`src/rtl/fifo_pkg.sv`:
```
// fifo_pkg
//   Shared definitions for the synchronous FIFO family.
//   - FIFO_MODE_REG / FIFO_MODE_FWFT : read-mode selector values
//   - fifo_count_width(depth)        : bits needed to hold an occupancy of 0..depth
//   - fifo_ptr_width(depth)          : bits needed to address entries 0..depth-1
package fifo_pkg;

  localparam int FIFO_MODE_REG  = 0;
  localparam int FIFO_MODE_FWFT = 1;

  function automatic int fifo_count_width(input int depth);
    return $clog2(depth + 1);
  endfunction

  // Never less than one bit, even for a degenerate depth of 1.
  function automatic int fifo_ptr_width(input int depth);
    return (depth > 1) ? $clog2(depth) : 1;
  endfunction

endpackage

```
`src/rtl/fifo_ptr.sv`:
```
// fifo_ptr
//   Single wrapping FIFO pointer. Counts 0..DEPTH-1 and wraps back to 0 by
//   explicit compare, so any DEPTH works (not only powers of two).
// Ports:
//   clk   - rising-edge clock
//   rst_n - asynchronous active-low reset (pointer -> 0)
//   clr   - synchronous clear (pointer -> 0), wins over inc
//   inc   - advance the pointer by one entry
//   ptr   - current pointer value
module fifo_ptr
  import fifo_pkg::*;
#(
  parameter int DEPTH     = 8,
  parameter int PTR_WIDTH = fifo_ptr_width(DEPTH)
) (
  input  logic                 clk,
  input  logic                 rst_n,
  input  logic                 clr,
  input  logic                 inc,
  output logic [PTR_WIDTH-1:0] ptr
);

  localparam logic [PTR_WIDTH-1:0] LAST = PTR_WIDTH'(DEPTH - 1);

  always_ff @(posedge clk or negedge rst_n) begin
    if (!rst_n) begin
      ptr <= '0;
    end else if (clr) begin
      ptr <= '0;
    end else if (inc) begin
      ptr <= (ptr == LAST) ? '0 : ptr + PTR_WIDTH'(1);
    end
  end

endmodule

```
`src/rtl/sync_fifo_flags.sv`:
```
// sync_fifo_flags
//   Single-clock FIFO with occupancy count, programmable almost-full /
//   almost-empty thresholds, overflow/underflow error pulses, synchronous
//   flush and a selectable read mode (registered or first-word-fall-through).
// Ports:
//   clk          - rising-edge clock
//   rst_n        - asynchronous active-low reset
//   clr          - synchronous flush; overrides any access in the same cycle
//   w_en/data_in - write request and data
//   r_en         - read request
//   data_out     - read data (registered or FWFT, see FWFT parameter)
//   full/empty   - count == DEPTH / count == 0
//   almost_full  - count >= AF_LEVEL
//   almost_empty - count <= AE_LEVEL
//   count        - current occupancy
//   overflow     - one-cycle pulse after a write attempted while full
//   underflow    - one-cycle pulse after a read attempted while empty
module sync_fifo_flags
  import fifo_pkg::*;
#(
  parameter int DATA_WIDTH = 8,
  parameter int DEPTH      = 8,
  parameter int AF_LEVEL   = DEPTH - 2,
  parameter int AE_LEVEL   = 2,
  parameter int FWFT       = FIFO_MODE_REG
) (
  input  logic                               clk,
  input  logic                               rst_n,
  input  logic                               clr,
  input  logic                               w_en,
  input  logic [DATA_WIDTH-1:0]              data_in,
  input  logic                               r_en,
  output logic [DATA_WIDTH-1:0]              data_out,
  output logic                               full,
  output logic                               empty,
  output logic                               almost_full,
  output logic                               almost_empty,
  output logic [fifo_count_width(DEPTH)-1:0] count,
  output logic                               overflow,
  output logic                               underflow
);

  localparam int CW = fifo_count_width(DEPTH);
  localparam int PW = fifo_ptr_width(DEPTH);
  localparam logic [CW-1:0] DEPTH_C = CW'(DEPTH);

  // Parameter sanity, caught at elaboration.
  if (DEPTH < 2) begin : g_bad_depth
    $error("sync_fifo_flags: DEPTH must be >= 2");
  end
  if (AF_LEVEL > DEPTH) begin : g_bad_af
    $error("sync_fifo_flags: AF_LEVEL must be <= DEPTH");
  end
  if (AE_LEVEL >= DEPTH) begin : g_bad_ae
    $error("sync_fifo_flags: AE_LEVEL must be < DEPTH");
  end
  if (FWFT != FIFO_MODE_REG && FWFT != FIFO_MODE_FWFT) begin : g_bad_mode
    $error("sync_fifo_flags: FWFT must be 0 or 1");
  end

  logic [DATA_WIDTH-1:0] mem [DEPTH];
  logic [PW-1:0]         wr_ptr;
  logic [PW-1:0]         rd_ptr;
  logic [CW-1:0]         count_reg;
  logic [CW-1:0]         count_next;
  logic                  overflow_reg;
  logic                  underflow_reg;
  logic                  wr_acc;
  logic                  rd_acc;

  // Flags decode straight from the registered count: no extra latency.
  assign count        = count_reg;
  assign full         = (count_reg == DEPTH_C);
  assign empty        = (count_reg == '0);
  assign almost_full  = (int'(count_reg) >= AF_LEVEL);
  assign almost_empty = (int'(count_reg) <= AE_LEVEL);
  assign overflow     = overflow_reg;
  assign underflow    = underflow_reg;

  // Accept decisions use the pre-edge full/empty. A flush suppresses both.
  assign wr_acc = w_en && !full  && !clr;
  assign rd_acc = r_en && !empty && !clr;

  fifo_ptr #(.DEPTH(DEPTH), .PTR_WIDTH(PW)) u_wr_ptr (
    .clk   (clk),
    .rst_n (rst_n),
    .clr   (clr),
    .inc   (wr_acc),
    .ptr   (wr_ptr)
  );

  fifo_ptr #(.DEPTH(DEPTH), .PTR_WIDTH(PW)) u_rd_ptr (
    .clk   (clk),
    .rst_n (rst_n),
    .clr   (clr),
    .inc   (rd_acc),
    .ptr   (rd_ptr)
  );

  always_comb begin
    count_next = count_reg;
    unique case ({wr_acc, rd_acc})
      2'b10:   count_next = count_reg + CW'(1);
      2'b01:   count_next = count_reg - CW'(1);
      default: count_next = count_reg;
    endcase
  end

  always_ff @(posedge clk or negedge rst_n) begin
    if (!rst_n) begin
      count_reg     <= '0;
      overflow_reg  <= 1'b0;
      underflow_reg <= 1'b0;
    end else if (clr) begin
      count_reg     <= '0;
      overflow_reg  <= 1'b0;
      underflow_reg <= 1'b0;
    end else begin
      count_reg     <= count_next;
      overflow_reg  <= w_en && full;
      underflow_reg <= r_en && empty;
    end
  end

  // Storage is deliberately left unreset so it can map onto RAM.
  always_ff @(posedge clk) begin
    if (wr_acc) begin
      mem[wr_ptr] <= data_in;
    end
  end

  if (FWFT == FIFO_MODE_FWFT) begin : g_fwft
    logic [DATA_WIDTH-1:0] hold_reg;

    // Remember whatever word is on display, so an empty FIFO (after the
    // last read or a flush) keeps showing it instead of stale storage.
    always_ff @(posedge clk or negedge rst_n) begin
      if (!rst_n) begin
        hold_reg <= '0;
      end else if (!empty) begin
        hold_reg <= mem[rd_ptr];
      end
    end

    // Asynchronous storage read: the head word is visible without a request.
    assign data_out = empty ? hold_reg : mem[rd_ptr];
  end else begin : g_reg
    logic [DATA_WIDTH-1:0] data_reg;

    always_ff @(posedge clk or negedge rst_n) begin
      if (!rst_n) begin
        data_reg <= '0;
      end else if (rd_acc) begin
        data_reg <= mem[rd_ptr];
      end
    end

    assign data_out = data_reg;
  end

endmodule

```
`config.mk`:
```
export PLATFORM = asap7
export DESIGN_NAME = sync_fifo_flags
export DESIGN_NICKNAME = d
export VERILOG_FILES = /design/src/rtl/fifo_pkg.sv /design/src/rtl/fifo_ptr.sv /design/src/rtl/sync_fifo_flags.sv
export SDC_FILE = /design/constraint.sdc
export NUM_CORES = 1
export LEC_CHECK = 0
export ABC_AREA = 1
export BUFFER_PORTS_ARGS = -buffer_cell BUFx2_ASAP7_75t_R
export CORE_MARGIN = 2
export CORE_UTILIZATION = 55
export CORNER = WC
export CTS_CLUSTER_DIAMETER = 25
export DETAILED_ROUTE_END_ITERATION = 10
export PLACE_DENSITY = 0.71
export SYNTH_ARGS = -nofsm -noshare
export SYNTH_HDL_FRONTEND = slang
export SYNTH_SLANG_ARGS = --single-unit
```
`constraint.sdc`:
```
# times in ps, capacitances in fF
create_clock -name clk -period 860 [get_ports clk]
set_input_delay 86 -clock clk [delete_from_list [all_inputs] [get_ports clk]]
set_output_delay 86 -clock clk [all_outputs]
set_load 10 [all_outputs]
```
==> results of run 1 <==
path summary, 6_finish.rpt:
path	startpoint	to	slack, ps	cells past startpoint
setup / recovery	count[2]$_DFFE_PN0P_	mem[0][3]$_DFFE_PP_	323	7
hold reg to reg	mem[4][1]$_DFFE_PP_	mem[4][1]$_DFFE_PP_	76	1
hold / removal	rst_n	data_out[0]$_DFFE_PN0P_	12	2
min in group clk	data_in[6]	mem[0][6]$_DFFE_PP_	25	3
setup reg to reg	count[2]$_DFFE_PN0P_	mem[0][3]$_DFFE_PP_	323	7
max in group asynchronous	rst_n	u_wr_ptr.ptr[0]$_DFFE_PN0P_	802	2
area by class of cell:
type	instances	area, um2	area share (%)
Multi-Input combinational cell	289	27.9	44.4
Sequential cell	84	26.2	41.7
Timing Repair Buffer	37	2.70	4.29
Tie cell	20	0.875	1.39
Clock inverter	4	0.350	0.556
Inverter	27	1.36	2.16
Tap cell	76	2.22	3.52
Clock buffer	12	1.24	1.97
per-stage QoR:
step           total power [mW]  setup slack, ps  util, %  hold slack, ps
6_report                  0.399              323     59.1            11.6
5_1_grt                   0.414              296     59.1            5.41
4_1_cts                   0.402              321     59.1            11.5
3_5_place_dp              0.352              336     57.6            78.0
3_3_place_gp              0.350              340     57.6            77.4
2_1_floorplan             0.330              382        -            57.8
placed cells by master, fill, tap and decap left out:
cell / n
AND2x2: 3
AND3x1: 14
AO21x1: 102
AO22x1: 1
AO32x1: 1
AOI21x1: 34
BUFx10: 2
BUFx2: 46
BUFx8: 1
DFFASRHQNx1: 20
DFFHQNx1: 64
FAx1: 1
INVx1: 22
INVx2: 3
INVx3: 3
INVx4: 1
INVx6: 1
INVx8: 1
NAND2x1: 20
NAND2x2: 1
NAND3x1: 1
NOR2x1: 74
NOR2x2: 1
OA21x2: 2
OAI21x1: 17
OAI22x1: 8
OR3x1: 5
TIEHIx1: 20
XNOR2x2: 1
XOR2x2: 3
where the power goes:
group	internal [mW]	leakage (nW)	total [mW]	switching, mW
Sequential	0.142	253	0.167	0.0247
Combinational	0.0733	396	0.180	0.106
Clock	0.0211	25.9	0.0527	0.0316
Total	0.236	675	0.399	0.162
worst max-delay path, cell delays in order, from the launching register on:
cell	delay (ps)
DFFASRHQNx1	156
INVx8	26
NOR2x1	26
AOI21x1	41
NAND2x2	42
OR3x1	133
NOR2x1	54
AOI21x1	27
layer usage:
layer / track usage (%) / wire length [um] / vias to the layer above
M1: - / - / 1486
M2: 15.2 / 450 / 1959
M3: 11.1 / 455 / 167
M4: 1.74 / 88 / 22
M5: 1.91 / 20 / 0
M6: 0 / 0 / 0
M7: 0 / 0 / -
repair_timing:
item	CTS	global route
resized for setup	0	0
endpoints found under the hold margin	20	0
hold buffers	1	0
cell families (layout without fill, tap and decap cells):
family / count (synthesis) / after routing / synth area share, %
xor gates and xnor gates: 4 / 4 / 1.07
DFF: 84 / 84 / 43.6
buffers and inverters: 67 / 80 / 9.95
other: 1 / 20 / 0.0726
AOI/OAI and AO/OA: 165 / 165 / 27.4
and+or+nand+nor: 119 / 119 / 17.6
adders and majority gates: 1 / 1 / 0.339
==> flow_metrics.py, run 1 <==
metrics = {
    "layout": {
        "instances_no_fill": 549,
        "nets": 482,
        "design_area_um2": 62.9,
        "num_antenna_cells": 0,
        "fillers": 577,
        "syn2layout_area_growth_pct": 4.48,
        "largest_reg_flops": 64,
        "drive_gt1_share_pct": 14.6,
    },
    "status": {
        "status": "finished clean",
    },
    "sta": {
        "period_needed_ps": 537,
        "worst_slew_pin_slew_ps": 254,
        "fin_crit_sh_pct": 62.4,
        "hold_viol": 0,
        "slew_violations": 0,
        "max_freq_mhz": 1860,
        "finClkSkew_ps": 9.80,
        "slew_headroom_pct": 20.7,
        "grt_setup_unrepaired": "no",
        "setup_violations": 0,
        "setup_tns_ps": 0,
    },
    "place": {
        "io_buffers": 30,
        "place_area_um2": 61.3,
        "post-dp-hpwl_um": 734,
        "placed_cells": 532,
        "gp_congestion": 0.564,
    },
    "synthesis": {
        "synth.distinct_cells": 29,
        "synthTopCellsByArea": "DFFHQNx1, AO21x1, DFFASRHQNx1, NOR2x1, AOI21x1",
        "yosysTopAreaCellShare_pct": 31.0,
        "syn_avg_cell_area_um2": 0.137,
        "ys_ff_latch": 84,
        "syn_area_um2": 60.2,
        "async_flop_share_pct": 23.8,
        "synth_area_leader_cell": "DFFHQNx1",
        "synth_cells": 441,
        "yosysMostFrequentCell": "AO21x1",
        "ys_seq_area_share_pct": 43.6,
        "ys_warn_count": 1,
        "synth_flop_cell": "DFFHQNx1",
        "synthTopCellsByCount": "AO21x1, NOR2x1, DFFHQNx1, AOI21x1, INVx1",
    },
    "drt": {
        "wl_um": 1010,
        "ant_nets": 0,
        "via_count": 3634,
        "dr.first_iter.drc_count": 126,
        "vias_per_cell": 6.62,
        "wl_per_cell_um": 1.85,
        "dr.pass1.iters": 4,
        "drc": 0,
    },
    "critical_path": {
        "critPathMaxFanout": 16,
        "required_ps": 935,
        "start_kind": "flip-flop",
        "crit_type": "reg -> reg",
        "cp-end-kind": "flip-flop",
        "crit_arrival_ps": 611,
    },
    "global_routing": {
        "grt_remaining_overflow": 0,
        "grt_max_degree": 35,
        "grt_pass1_vias": 3389,
        "grt_pass1_wl_um": 1690,
        "grtUsageTotal_pct": 6.10,
    },
    "clock_tree": {
        "cts_root_buffer": "BUFx2",
        "path_clk_slew_ps": 67,
        "htree_levels": 3,
        "clock-sinks": 84,
        "numCtsBuffers": 9,
        "cts_tree": "done",
        "cts_setup_buffers": 0,
        "clock_path_buffers": 2,
        "clock_latency_ps": 102,
    },
    "floorplan": {
        "core_um2": 106,
        "pin_count": 31,
        "rows": 38,
        "die_w_um": 14.5,
        "start_util_pct": 56.6,
        "dieArea_um2": 209,
        "die_y_um": 14.5,
    },
    "min_path": {
        "hold_path_class": "in -> async",
    },
    "flow_run": {
        "cap_viol_max_count": 0,
    },
    "power": {
        "leakage_nw": 675,
        "peakVddDrop_v": 0.00333,
        "powerDensity_nw_per_um2": 6340,
    },
}
Power figures use the tool's default switching activity.
==> run 2: changes to the inputs <==
- ABC_AREA: 1 -> 0
- clock period: 860 -> 555 ps (I/O delays scaled with it)
==> flow_metrics.py, run 2 <==
metrics = {
    "layout": {
        "syn2layout_area_growth_pct": 9.20,
        "nets": 559,
        "regArea_um2": 26.2,
        "most-common-layout-cells": "INVx1, AO21x1, DFFHQNx1",
        "num_antenna_cells": 0,
        "design_area_um2": 68.2,
        "final_common_cell": "INVx1",
        "multi_input_area_um2": 29.3,
        "largest_reg_flops": 64,
        "drive_gt1_share_pct": 24.2,
        "fillers": 591,
    },
    "min_path": {
        "min_to": "u_wr_ptr.ptr[2]$_DFFE_PN0P_",
        "hold_start": "clr",
        "hold_depth": 3,
        "hold_path_class": "in -> reg",
    },
    "critical_path": {
        "crit_type": "reg -> reg",
        "critPathMaxFanout": 6,
        "start_kind": "flip-flop",
        "r2r-start": "count[2]$_DFFE_PN0P_",
        "startpoint": "count[2]$_DFFE_PN0P_",
        "ff2ff_setup_slack_ps": 33,
        "rr_endpoint": "count[2]$_DFFE_PN0P_",
        "rr_worst_depth": 8,
        "crit_arrival_ps": 628,
        "cp-end-kind": "flip-flop",
        "required_ps": 661,
    },
    "synthesis": {
        "yosysMostFrequentCell": "INVx1",
        "synth.distinct_cells": 31,
        "synth_area_leader_cell": "DFFHQNx1",
        "ys_warn_count": 1,
        "synth_flop_cell": "DFFHQNx1",
        "ys_seq_area_share_pct": 42.0,
        "ys_ff_latch": 84,
        "synthTopCellsByCount": "INVx1, AO21x1, DFFHQNx1, AND4x1, OR4x1",
        "async_flop_share_pct": 23.8,
        "synth_cells": 497,
        "syn_area_um2": 62.4,
        "syn_avg_cell_area_um2": 0.126,
        "yosysTopAreaCellShare_pct": 29.9,
        "synthTopCellsByArea": "DFFHQNx1, DFFASRHQNx1, AO21x1, AND4x1, INVx1",
    },
    "sta": {
        "slew_violations": 0,
        "fin_crit_sh_pct": 94.1,
        "max_freq_mhz": 1920,
        "hold_slack_ps": 9.87,
        "setup_ws_ps": 32.9,
        "finClkSkew_ps": 10.5,
        "grt_setup_unrepaired": "no",
        "worst_slew_pin_slew_ps": 219,
        "hold_viol": 0,
        "slew_headroom_pct": 31.5,
        "setup_violations": 0,
        "setup_tns_ps": 0,
        "period_needed_ps": 522,
    },
    "global_routing": {
        "grt_max_degree": 48,
        "grt_pass1_wl_um": 2000,
        "grtUsageTotal_pct": 7.17,
        "grt_pass1_vias": 3886,
        "grt_remaining_overflow": 0,
    },
    "drt": {
        "vias_per_cell": 7.44,
        "wl_m3_um": 578,
        "wl_per_cell_um": 2.03,
        "wl_m4_um": 124,
        "drc": 0,
        "dr.first_iter.drc_count": 110,
        "ant_nets": 0,
        "via_count": 4660,
        "wl_um": 1270,
        "wl_m2_um": 532,
        "dr.pass1.iters": 3,
    },
    "power": {
        "leakage_nw": 764,
        "peakVddDrop_v": 0.00334,
        "powerDensity_nw_per_um2": 6630,
        "power.total_mw": 0.452,
    },
    "clock_tree": {
        "cts_tree": "done",
        "cts_setup_buffers": 0,
        "clock_path_buffers": 2,
        "cts_root_buffer": "BUFx2",
        "ctsResizeCount": 0,
        "clock-sinks": 84,
        "numCtsBuffers": 9,
        "path_clk_slew_ps": 63,
        "htree_levels": 3,
        "clock_latency_ps": 102,
    },
    "floorplan": {
        "start_util_pct": 57.5,
        "rows": 38,
        "die_y_um": 14.7,
        "core_um2": 109,
        "die_w_um": 14.7,
        "pin_count": 31,
        "dieArea_um2": 215,
    },
    "status": {
        "status": "finished clean",
    },
    "place": {
        "dpl_worst_slack_ps": 38.5,
        "place_area_um2": 66.0,
        "gp_congestion": 0.576,
        "io_buffers": 30,
        "post-dp-hpwl_um": 867,
    },
    "flow_run": {
        "cap_viol_max_count": 0,
    },
}
run 2: cell types whose count changed after synthesis, sizes merged, moves of 15 or more:
cell and delta:
AND4 +42, AO21 -23, AOI21 -33, INV +61, NOR2 -51, OA21 +23
OA211 +19, OAI21 -15, OR4 +30
run 2: repair_timing:
item / in CTS / in global routing
endpoints found under the hold margin: 23 / 8
hold buffers: 7 / 1
endpoints found under the setup margin: 0 / 0
run 2: routing by layer:
metal / share of wire (%) / global-route usage (%) / vias up
M4: 9.8 / 1.42 / 30
M1: - / - / 1784
M5: 2.8 / 2.32 / 0
M3: 45 / 13.2 / 320
M7: 0 / 0 / -
M6: 0 / 0 / 0
M2: 42 / 18.1 / 2526
run 2: stage by stage:
step | std cells | utilization (%)
2_1_floorplan | 516 | -
3_3_place_gp | 602 | 60.8
3_5_place_dp | 602 | 60.8
4_1_cts | 625 | 62.7
5_1_grt | 626 | 62.8
6_report | 626 | 62.8
run 2: worst max path at each step:
stage | slack [ps] | cells after the start | endpoint
finish | 33 | 8 | count[2]$_DFFE_PN0P_
global route | 16 | 8 | count[2]$_DFFE_PN0P_
CTS | 37 | 8 | count[2]$_DFFE_PN0P_
detailed placement | 38 | 8 | count[2]$_DFFE_PN0P_
global placement | 46 | 8 | count[2]$_DFFE_PN0P_
floorplan | 1 | 9 | count[2]$_DFFE_PN0P_
run 2: report_power, final:
| group | total (mW) | switching (mW) | internal (mW) | leakage, nW |
|---|---|---|---|---|
| Clock | 0.0819 | 0.0488 | 0.0331 | 26.3 |
| Sequential | 0.191 | 0.0162 | 0.175 | 219 |
| Combinational | 0.179 | 0.108 | 0.0699 | 519 |
| Total | 0.452 | 0.173 | 0.278 | 764 |
run 2: cell families (layout without fill, tap and decap cells):
kind of cell / after synthesis / after routing / share of synthesized area [%]
AO/OA/AOI/OAI: 138 / 138 / 23.4
XOR/XNOR: 1 / 1 / 0.280
adder cells (fa/ha/maj): 1 / 1 / 0.327
buffers and inverters: 122 / 156 / 10.9
flip-flops: 84 / 84 / 42.0
other: 1 / 20 / 0.0701
AND/OR/NAND/NOR: 150 / 150 / 23.0
run 2: final cells by class:
class | instances | area share, %
multi-input cells | 290 | 43.0
inverters | 88 | 5.67
flip-flops and latches | 84 | 38.5
clock inverters | 5 | 0.577
tie cells | 20 | 1.28
repair buffers | 52 | 5.90
clock buffers | 11 | 1.78
well taps | 76 | 3.25
run 2: worst max-delay path, stage by stage (launching register included):
cell and delay, ps:
DFFASRHQNx1 106, AND4x1 79, NOR3x1 49, AND2x2 45
FAx1 45, INVx1 29, OR4x1 59, OA211x2 54
OR4x1 59
